--- src/rtl/otter_decode_stage.sv ---
// OTTER decode stage: registered decode of one RV32 instruction per accept, with a
// valid/ready handshake and interrupt slot insertion. Optional macro OTTER_MDU_EN adds M-extension ALU codes.
module otter_decode_stage #(
    parameter int N_INT = 4,
`ifdef OTTER_MDU_EN
    parameter int ALU_FUN_W = 5,
`else
    parameter int ALU_FUN_W = 4,
`endif
    localparam int CW = (N_INT > 1) ? $clog2(N_INT) : 1
) (
    input  logic                 CLK,
    input  logic                 RST_N,
    input  logic                 in_valid,
    output logic                 in_ready,
    input  logic [31:0]          ir,
    input  logic                 br_eq,
    input  logic                 br_lt,
    input  logic                 br_ltu,
    input  logic [N_INT-1:0]     int_req,
    input  logic                 mie,
    input  logic                 out_ready,
    output logic                 out_valid,
    output logic [ALU_FUN_W-1:0] alu_fun,
    output logic [1:0]           srcA_sel,
    output logic [2:0]           srcB_sel,
    output logic [2:0]           pc_sel,
    output logic [1:0]           rf_sel,
    output logic                 reg_wr,
    output logic                 mem_rd,
    output logic                 mem_we,
    output logic                 illegal,
    output logic                 int_taken,
    output logic [CW-1:0]        int_cause
);

    localparam logic [6:0] OPC_LUI    = 7'b0110111;
    localparam logic [6:0] OPC_AUIPC  = 7'b0010111;
    localparam logic [6:0] OPC_JAL    = 7'b1101111;
    localparam logic [6:0] OPC_JALR   = 7'b1100111;
    localparam logic [6:0] OPC_LOAD   = 7'b0000011;
    localparam logic [6:0] OPC_STORE  = 7'b0100011;
    localparam logic [6:0] OPC_OPIMM  = 7'b0010011;
    localparam logic [6:0] OPC_OP     = 7'b0110011;
    localparam logic [6:0] OPC_BRANCH = 7'b1100011;
    localparam logic [6:0] OPC_SYSTEM = 7'b1110011;

    typedef enum logic {RUN, IN_ISR} isr_state_t;

    isr_state_t state_q, state_d;
    logic [N_INT-1:0] pend_q;

    logic [6:0] opcode;
    logic [2:0] funct3;
    logic [6:0] funct7;
    logic       accept;

    logic [ALU_FUN_W-1:0] d_alu;
    logic [1:0] d_srca;
    logic [2:0] d_srcb;
    logic [2:0] d_pc;
    logic [1:0] d_rf;
    logic       d_reg_wr, d_mem_rd, d_mem_we, d_bad, d_mret;

    logic          win_found;
    logic [CW-1:0] win_idx;
    logic          take_int;
    logic [N_INT-1:0] taken_mask;

    // rs1/rs2/rd and immediate fields are not needed to build control signals.
    logic unused_ir;
    assign unused_ir = ^{ir[24:15], ir[11:7]};

    assign opcode   = ir[6:0];
    assign funct3   = ir[14:12];
    assign funct7   = ir[31:25];
    assign in_ready = !out_valid || out_ready;
    assign accept   = in_valid && in_ready;

    // NOTE: every field gets a default before the case so no path leaves a variable unassigned (no latches).
    always_comb begin
        d_alu    = '0;
        d_srca   = '0;
        d_srcb   = '0;
        d_pc     = '0;
        d_rf     = '0;
        d_reg_wr = 1'b0;
        d_mem_rd = 1'b0;
        d_mem_we = 1'b0;
        d_bad    = 1'b0;
        d_mret   = 1'b0;
        case (opcode)
            OPC_LUI: begin
                d_alu = ALU_FUN_W'(4'd9); d_srca = 2'd1; d_rf = 2'd3; d_reg_wr = 1'b1;
            end
            OPC_AUIPC: begin
                d_srca = 2'd1; d_srcb = 3'd3; d_rf = 2'd3; d_reg_wr = 1'b1;
            end
            OPC_JAL: begin
                d_pc = 3'd3; d_reg_wr = 1'b1;
            end
            OPC_JALR: begin
                d_pc = 3'd1; d_reg_wr = 1'b1;
            end
            OPC_LOAD: begin
                d_srcb = 3'd1; d_rf = 2'd2; d_mem_rd = 1'b1; d_reg_wr = 1'b1;
            end
            OPC_STORE: begin
                d_srcb = 3'd2; d_mem_we = 1'b1;
            end
            OPC_OPIMM: begin
                d_srcb   = 3'd1;
                d_rf     = 2'd3;
                d_reg_wr = 1'b1;
                // Only the shift-right immediate uses ir[30] (SRAI vs SRLI).
                d_alu    = (funct3 == 3'b101) ? ALU_FUN_W'({ir[30], funct3})
                                              : ALU_FUN_W'({1'b0, funct3});
            end
            OPC_OP: begin
                if (funct7 == 7'b0000000 || funct7 == 7'b0100000) begin
                    d_alu = ALU_FUN_W'({ir[30], funct3}); d_rf = 2'd3; d_reg_wr = 1'b1;
                end
`ifdef OTTER_MDU_EN
                else if (funct7 == 7'b0000001) begin
                    d_alu = ALU_FUN_W'({2'b10, funct3}); d_rf = 2'd3; d_reg_wr = 1'b1;
                end
`endif
                else begin
                    d_bad = 1'b1;
                end
            end
            OPC_BRANCH: begin
                case (funct3)
                    3'b000:  d_pc = br_eq   ? 3'd2 : 3'd0;
                    3'b001:  d_pc = !br_eq  ? 3'd2 : 3'd0;
                    3'b100:  d_pc = br_lt   ? 3'd2 : 3'd0;
                    3'b101:  d_pc = !br_lt  ? 3'd2 : 3'd0;
                    3'b110:  d_pc = br_ltu  ? 3'd2 : 3'd0;
                    3'b111:  d_pc = !br_ltu ? 3'd2 : 3'd0;
                    default: d_pc = 3'd0;
                endcase
            end
            OPC_SYSTEM: begin
                d_rf     = 2'd1;
                d_reg_wr = (funct3 != 3'b000);
                case (funct3)
                    3'b000: begin d_pc = 3'd5; d_mret = 1'b1; end
                    3'b001: d_alu = ALU_FUN_W'(4'd9);
                    3'b010: begin d_srcb = 3'd4; d_alu = ALU_FUN_W'(4'd6); end
                    3'b011: begin d_srca = 2'd2; d_srcb = 3'd4; d_alu = ALU_FUN_W'(4'd7); end
                    default: ;
                endcase
            end
            default: d_bad = 1'b1;
        endcase
        if (d_bad) begin
            d_alu    = '1;
            d_srca   = 2'd3;
            d_srcb   = 3'd7;
            d_pc     = 3'd0;
            d_rf     = 2'd3;
            d_reg_wr = 1'b0;
            d_mem_rd = 1'b0;
            d_mem_we = 1'b0;
        end
    end

    // Lowest pending index wins: scan downward so the last hit is the smallest.
    always_comb begin
        win_found = 1'b0;
        win_idx   = '0;
        for (int i = N_INT - 1; i >= 0; i--) begin
            if (pend_q[i]) begin
                win_found = 1'b1;
                win_idx   = CW'(i);
            end
        end
    end

    assign take_int   = accept && (state_q == RUN) && mie && win_found;
    assign taken_mask = take_int ? (N_INT'(1) << win_idx) : '0;

    always_comb begin
        state_d = state_q;
        case (state_q)
            RUN:     if (take_int) state_d = IN_ISR;
            IN_ISR:  if (accept && d_mret) state_d = RUN;
            default: state_d = RUN;
        endcase
    end

    // NOTE: registers use non-blocking assignments so every flop samples pre-edge values.
    always_ff @(posedge CLK or negedge RST_N) begin
        if (!RST_N) begin
            state_q <= RUN;
            pend_q  <= '0;
        end else begin
            state_q <= state_d;
            pend_q  <= (pend_q & ~taken_mask) | int_req;
        end
    end

    // NOTE: every output flop is reset; an in-flight word must vanish when RST_N drops.
    always_ff @(posedge CLK or negedge RST_N) begin
        if (!RST_N) begin
            out_valid <= 1'b0;
            alu_fun   <= '0;
            srcA_sel  <= '0;
            srcB_sel  <= '0;
            pc_sel    <= '0;
            rf_sel    <= '0;
            reg_wr    <= 1'b0;
            mem_rd    <= 1'b0;
            mem_we    <= 1'b0;
            illegal   <= 1'b0;
            int_taken <= 1'b0;
            int_cause <= '0;
        end else if (accept) begin
            out_valid <= 1'b1;
            alu_fun   <= d_alu;
            srcA_sel  <= d_srca;
            srcB_sel  <= d_srcb;
            pc_sel    <= take_int ? 3'd4 : d_pc;
            rf_sel    <= d_rf;
            reg_wr    <= d_reg_wr && !take_int;
            mem_rd    <= d_mem_rd && !take_int;
            mem_we    <= d_mem_we && !take_int;
            illegal   <= d_bad && !take_int;
            int_taken <= take_int;
            int_cause <= take_int ? win_idx : '0;
        end else if (out_ready) begin
            out_valid <= 1'b0;
        end
    end

endmodule

--- config.mk ---
export PLATFORM = asap7
export DESIGN_NAME = otter_decode_stage
export DESIGN_NICKNAME = d
export VERILOG_FILES = /design/src/rtl/otter_decode_stage.sv
export SDC_FILE = /design/constraint.sdc
export NUM_CORES = 1
export LEC_CHECK = 0
export BUFFER_PORTS_ARGS = -buffer_cell BUFx2_ASAP7_75t_R
export CORE_MARGIN = 0.75
export CORE_UTILIZATION = 45
export CORNER = TC
export CTS_CLUSTER_DIAMETER = 40
export DETAILED_ROUTE_END_ITERATION = 16
export PLACE_DENSITY = 0.75
export SLEW_MARGIN = 20
export SYNTH_ARGS = -nofsm -noshare
export SYNTH_HDL_FRONTEND = slang
export SYNTH_SLANG_ARGS = --single-unit
--- constraint.sdc ---
# times in ps, capacitances in fF
create_clock -name CLK -period 250 [get_ports CLK]
set_clock_uncertainty 10 [all_clocks]
set_input_delay 37.5 -clock CLK [delete_from_list [all_inputs] [get_ports CLK]]
set_output_delay 37.5 -clock CLK [all_outputs]
set_load 0.5 [all_outputs]
# Yosys cells after proc, flatten, opt, wreduce, memory -nomap -nowiden
# Index checks and enable logic that the tools add are counted.
# word_totals
reg_bits	27
latch_bits	0
ramBits	0
romBits	0
in_bits	44
output_inout_bits	23
word_cells	111
n_memories	0
# op_classes
addsub	0
n_mul	0
div_mod_pow	0
order_cmp	0
eq_ne	18
shifts	1
muxes	51
n_bitwise	4
reduce_logical	23
# ops
op	n
two-way mux 2 bit	15
== test 7 x 6 -> 1 bit, second input constant	4
== test 7 bit, second input constant	4
case mux 3 bit (4 select lines)	2
two-way mux 1 bit	17
two-way mux 4 bit	4
case mux 4 bit (4 select lines)	1
two-way mux 3 bit	5
== test 7 x 5 -> 1 bit, second input constant	2
== test 3 bit, second input constant	4
case mux 2 bit (6 select lines)	1
case mux 4 bit (3 select lines)	1
logical AND 1 bit	9
OR reduction 9 bit	1
case mux 2 bit (4 select lines)	1
== test 7 x 2 -> 1 bit, second input constant	1
zero test 7 bit	1
== test 3 x 2 -> 1 bit, second input constant	2
OR reduction 2 bit	3
OR reduction 6 bit	1
AND 4 bit	1
NOT 4 bit	1
OR 4 bit	1
case mux 1 bit (2 select lines)	2
other kinds (11)	13

# Depth between registers and ports, before layout
# Gate-level depths: netlist of the first run.
# logic_depth
word_depth	10
depth_mapped	6
depth_no_buf	5

# Least setup slack after synthesis of the first run
# No wires, ideal clock.
# synth_timing
kind	input to register
startpoint	in ir[29]
endpoint	reg srcB_sel[1]
setup_ps	8.6
arrival_ps	233.1
required_time_ps	231.4
slack_ps	-1.7
cell_stages	5
n_path_buf	0
cell_sequence	OR4x1 OR5x1 OA211x2 AO31x2 OA22x2
# synth_via
elab_chain_cells	5
word_cells_on_any_way	6
cone_classes	eq/ne: 1; mux: 3; reduce/logical: 2
# synth_rtl
item	line_no	text
start, declared	16	input logic [31:0] ir,
== test 7 x 6 -> 1 bit or zero test 7 bit (tied branches)	120	if (funct7 == 7'b0000000 || funct7 == 7'b0100000) begin
logical OR 1 bit *	120	
two-way mux 1 bit *	120	
case mux 1 bit (2 select lines) *	92	case (opcode)
two-way mux 3 bit *	156	if (d_bad) begin
end signal, assigned	222	srcB_sel <= d_srcb;
end, declared	26	output logic [2:0] srcB_sel,
# Every way passes the cells marked *; elsewhere a longest branch is shown, timed or not.
# A chain may end at the register's enable or synchronous reset.

# Final worst setup path of the first run
# layout_timing
startpoint	reg out_valid
endpoint	out in_ready
# layout_via
elab_chain_cells	2
# layout_rtl
item	line_no	text
start, declared	23	output logic out_valid,
start signal, assigned	206	out_valid <= 1'b0;
start signal, assigned	219	out_valid <= 1'b1;
start signal, assigned	232	out_valid <= 1'b0;
zero test 1 bit	77	assign in_ready = !out_valid || out_ready;
logical OR 1 bit	77	
end, declared	15	output logic in_ready,
# Every way passes these cells.

==> impl_metrics.tcl, run 1 <==
set metrics [dict create \
    critPathLaunchType "flop" \
    drt-total-wl_um 506 \
    cp.required_ps 203 \
    final_common_cell "BUFx2" \
    ys_warn_count 1 \
    insertion_delay_ps 53 \
    synthSimpleGateAreaFrac_pct 25.0 \
    clock_path_buffers 2 \
    vias_per_cell 6.05 \
    hpwl_um 409 \
    synth_top_area_share_pct 41.9 \
    wl_per_cell_um 1.50 \
    placed_cell_area_um2 32.3 \
    grt-ovfl-total 0 \
    hold_slack_ps 0.395 \
    post-route-period-util_pct 93.5 \
    synth_area_leaders "DFFASRHQNx1, INVx1, OA22x2, OA31x2, AND2x2" \
    initial_core_util_pct 45.7 \
    drv_slew 0 \
    m3_length_um 256 \
    regArea_um2 10.2 \
    worst_pin_slew_ps 117 \
    antenna_cells 0 \
    syn_avg_cell_area_um2 0.138 \
    post-route-util_pct 62.3 \
    drt-m2-wl_um 184 \
    ys_types 33 \
    fillers 294 \
    netlist_instances 177 \
    min_period_ps 234 \
    synth_fa_ha_area_share_pct 0 \
    rsz0062_at_grt "no" \
    maxCapViolCount 0 \
    most-common-layout-cells "BUFx2, INVx1, DFFASRHQNx1, TIEHIx1, BUFx3" \
    power_per_cell_area_mw_per_mm2 6590 \
    hold_viol 0 \
    hp-class "primary input to async pin" \
    routabilityCongestion 0.561 \
    synth_seq_cells 27 \
    status "finished, final reports clean" \
    numCtsBuffers 3 \
    core-area_um2 53.5 \
    grt_pass1_vias 1999 \
    end_kind "output port" \
    die_h_um 8.87 \
    pwr-share-comb_pct 27.0 \
    clock_sinks 27 \
    cts_root_buffer "BUFx2" \
    path_cells "OR2x2, BUFx2" \
    path_max_fanout 3 \
    slew-limit-headroom_pct 63.4 \
    synth-xor-area-share_pct 0.656 \
    place_ws_ps -20.0 \
    drt-pass1-iter-count 4 \
    worst_ep_arrival_time_ps 186 \
    seq_area_frac_synth_pct 41.9 \
    drtIter0Drc 36 \
    internal_power_uw 147 \
    synth_compound_area_share_pct 23.3 \
    p_total_uw 220 \
    cp_slowest_stage_delay_ps 74 \
    wl_m4_um 45 \
    num_vias 2039 \
    grt_usage_pct 8.39 \
    drive_gt1_share_pct 43.5 \
    io_pins 67 \
    slowest_stage "DFFASRHQNx1" \
    port_buffers 51 \
    fin_ws_ps 16.3 \
    switching_share_pct 33.1 \
    grt_pass1_wl_um 852 \
    grt_max_degree 28 \
    setup_viol 0 \
    syn_to_final_growth_pct 36.4 \
    synth_comb_area_leader "simple AND/OR/NAND/NOR gates" \
    p_leak_nw 26.9 \
    pwr-share-seq_pct 47.9 \
    syn_area_um2 24.5 \
    ant_nets 0 \
    critical_path_class "flop to output port" \
    p_clk_share_pct 25.2 \
    nNetsFinal 328 \
    irDropWorstVdd_v 0.00186 \
    h-tree-depth 1 \
    top_layer "M5" \
    tritoncts "done" \
    clkTransAtPathRegs_ps 50 \
    yosys.area.top_type "DFFASRHQNx1" \
    multi_input_area_um2 12.0 \
    die_w_um 8.87 \
    timing.fmax_mhz 4280 \
    fin_area_um2 33.4 \
    die_area_um2 78.7 \
    fp-row-count 27 \
    p_sw_uw 72.7 \
    drc_errors 0 \
]
-- power by group through the flow --
| stage | sequential, mW | clock (mW) | combinational, mW |
|---|---|---|---|
| after CTS | 0.105 | 0.0559 | 0.0593 |
| after global placement | 0.109 | 0 | 0.0557 |
| after detailed placement | 0.109 | 0 | 0.0564 |
| after global routing | 0.106 | 0.0597 | 0.0629 |
| final | 0.105 | 0.0554 | 0.0593 |
| after floorplan | 0.109 | 0 | 0.0319 |
-- path summary, 6_finish.rpt --
check,startpoint,end,slack [ps],cells after the start
hold reg to reg,state_q,state_q,47,1
min in group CLK,out_ready,out_valid,12,4
hold / removal,RST_N,pend_q[3],0.4,2
setup / recovery,out_valid,in_ready,16,2
setup reg to reg,out_valid,pc_sel[1],16,5
max in group asynchronous,RST_N,alu_fun[3],202,2
-- metrics by stage --
| step | std cells | TNS (ps) |
|---|---|---|
| final | 337 | 0 |
| after global routing | 337 | 0 |
| after CTS | 337 | 0 |
| after detailed placement | 322 | -133 |
| after global placement | 322 | -123 |
| after floorplan | 203 | 0 |
-- metal layers --
layer | global-route usage (%) | up-vias
M3 | 18.0 | 141
M4 | 1.91 | 27
M5 | 2.83 | 0
M6 | 0 | 0
M1 | - | 797
M2 | 18.0 | 1074
M7 | 0 | -
-- timing repair --
| item | in CTS | in global routing |
|---|---|---|
| resized for setup | 0 | 0 |
| hold buffers | 11 | 0 |
| hold endpoints to repair | 32 | 0 |
| setup buffers | 0 | 0 |
-- critical path, delay by kind of cell (launching register included) --
kind,cells,cell delay (ps)
flops,1,74
simple gates,1,36
buf+inv,1,23
-- Yosys cell counts --
master,number
AND2x2,8
AND3x1,6
AND4x1,6
AND5x1,5
AO211x2,1
AO21x1,8
AO221x1,1
AO22x1,4
AO31x2,1
AO32x1,4
AOI211x1,2
AOI22x1,1
BUFx2,6
BUFx3,2
DFFASRHQNx1,27
INVx1,36
NAND2x1,8
NAND2x2,1
NAND3x1,3
NOR2x1,8
NOR3x1,1
OA211x2,2
OA21x2,3
OA22x2,6
OA31x2,4
OAI21x1,4
OAI22x1,1
OR2x2,8
OR3x1,3
OR4x1,2
OR5x1,3
TIEHIx1,1
XOR2x2,1
-- state kept, by name, indices dropped and copies added, names as in the netlist --
signal	cells
reg_wr	1
rf_sel	2
alu_fun	4
srcB_sel	3
out_valid	1
srcA_sel	2
mem_we	1
mem_rd	1
illegal	1
pend_q	4
state_q	1
int_taken	1
pc_sel	3
int_cause	2
-- kinds of logic after synthesis --
| family | after synthesis |
|---|---|
| AND/OR/NAND/NOR | 62 |
| buffers and inverters | 44 |
| AO/OA/AOI/OAI | 42 |
| flip-flops | 27 |
| XOR/XNOR | 1 |
| other | 1 |
-- area by class of cell --
class / count / share of cell area (%)
multi-input cells: 105 / 35.9
flip-flops and latches: 27 / 30.7
repair buffers: 84 / 19.5
inverters: 36 / 4.72
well taps: 54 / 4.72
tie cells: 27 / 3.54
clock buffers: 3 / 0.656
clock inverters: 1 / 0.262
No activity file was read; power rests on OpenSTA's default activity.
==> run 2, diff against run 1 <==
--- a/config.mk
+++ b/config.mk
@@ -5,7 +5,7 @@
 export SDC_FILE = /design/constraint.sdc
 export NUM_CORES = 1
 export LEC_CHECK = 0
-export BUFFER_PORTS_ARGS = -buffer_cell BUFx2_ASAP7_75t_R
+export BUFFER_PORTS_ARGS = -buffer_cell BUFx4_ASAP7_75t_R
 export CORE_MARGIN = 0.75
 export CORE_UTILIZATION = 45
 export CORNER = TC
==> impl_metrics.tcl, run 2 (synthesized netlist as in run 1, its figures left out) <==
set metrics [dict create \
    status "finished, final reports clean" \
    setup_viol 0 \
    insertion_delay_ps 54 \
    drc_errors 0 \
    final_cells 334 \
    grt_usage_pct 7.57 \
    p_total_uw 226 \
    place_ws_ps -27.0 \
    vias_per_cell 5.92 \
    clock_path_buffers 2 \
    worst_ep_arrival_time_ps 193 \
    path_max_fanout 3 \
    cts_root_buffer "BUFx2" \
    drt-m2-wl_um 181 \
    h-tree-depth 1 \
    post-route-period-util_pct 96.2 \
    syn_to_final_growth_pct 42.2 \
    grt_pass1_vias 1871 \
    hpwl_um 381 \
    rsz0062_at_grt "no" \
    regArea_um2 10.2 \
    hp-class "primary input to flop" \
    grt_pass1_wl_um 776 \
    maxCapViolCount 0 \
    dp_cells 323 \
    multi_input_area_um2 12.0 \
    port_buffers 51 \
    fp-row-count 27 \
    nNetsFinal 325 \
    die_area_um2 78.7 \
    setup_tns_ps 0 \
    m3_length_um 218 \
    clock_sinks 27 \
    reg_top3 "alu_fun x4, pend_q x4" \
    routabilityCongestion 0.550 \
    p_leak_nw 30.5 \
    num_vias 1977 \
    wl_m4_um 42 \
    tritoncts "done" \
    die_w_um 8.87 \
    numCtsBuffers 3 \
    grt_max_degree 28 \
    ant_nets 0 \
    critPathLaunchType "flop" \
    io_pins 67 \
    timing.fmax_mhz 4160 \
    critical_path_class "flop to output port" \
    cts_resized 0 \
    drv_slew 0 \
    drt-pass1-iter-count 2 \
    most-common-layout-cells "BUFx4, INVx1, DFFASRHQNx1, TIEHIx1, BUFx3" \
    drt-total-wl_um 467 \
    die_h_um 8.87 \
    antenna_cells 0 \
    worst_pin_slew_ps 118 \
    drtIter0Drc 64 \
    end_kind "output port" \
    power_per_cell_area_mw_per_mm2 6510 \
    cp.required_ps 203 \
    min_period_ps 240 \
    initial_core_util_pct 45.7 \
    fin_ws_ps 9.55 \
    final_common_cell "BUFx4" \
    wl_per_cell_um 1.40 \
    grt-ovfl-total 0 \
    fin_area_um2 34.8 \
    hold_viol 0 \
    clkTransAtPathRegs_ps 50 \
    fillers 297 \
    placed_cell_area_um2 33.9 \
    slew-limit-headroom_pct 63.2 \
    core-area_um2 53.5 \
    drive_gt1_share_pct 42.9 \
    irDropWorstVdd_v 0.00224 \
]
## run 2: changes by cell type in the layout (fill, tap and decap cells not counted)
cell	before	now
BUFx6f	1	3
BUFx4	0	51
BUFx2	65	10
BUFx3	21	20
## run 2: metrics by stage
stage,util [%],hold slack [ps]
after floorplan,-,6.34
after global placement,63.4,42.5
after detailed placement,63.4,42.1
after CTS,64.9,1.27
after global routing,64.9,0.983
final,64.9,1.44
## run 2: cell type report
| class | instances | area share (%) |
|---|---|---|
| repair buffers | 81 | 22.7 |
| inverters | 36 | 4.53 |
| flip-flops and latches | 27 | 29.4 |
| multi-input cells | 105 | 34.5 |
| well taps | 54 | 4.53 |
| clock buffers | 3 | 0.629 |
| clock inverters | 1 | 0.252 |
| tie cells | 27 | 3.40 |
## run 2: worst paths after layout
check,slack (ps),to,cells past startpoint,startpoint
hold reg to reg,46,state_q,1,state_q
setup reg to reg,13,mem_rd,5,out_valid
max in group asynchronous,179,state_q,3,RST_N
hold / removal,1,out_valid,3,out_ready
min in group asynchronous,23,pc_sel[2],3,RST_N
setup / recovery,10,in_ready,2,out_valid
## run 2: power breakdown
part / internal, mW / switching (mW)
Clock: 0.0146 / 0.0404
Sequential: 0.103 / 0.00177
Combinational: 0.0365 / 0.0295
Total: 0.155 / 0.0717
## run 2: per-layer routing
layer	part of all wire, %	GRT usage [%]
M4	9.0	1.43
M5	5.1	3.05
M2	39	17.7
M6	0	0
M3	47	14.8
M7	0	0
## run 2: worst max-delay path, cell delays in order, from the launching register on
cell         delay (ps)
DFFASRHQNx1          74
OR2x2                36
BUFx4                29
## run 2: what timing repair did
item,4_1_cts,5_1_grt
hold buffers,7,0
setup buffers,0,0
endpoints found under the hold margin,32,0
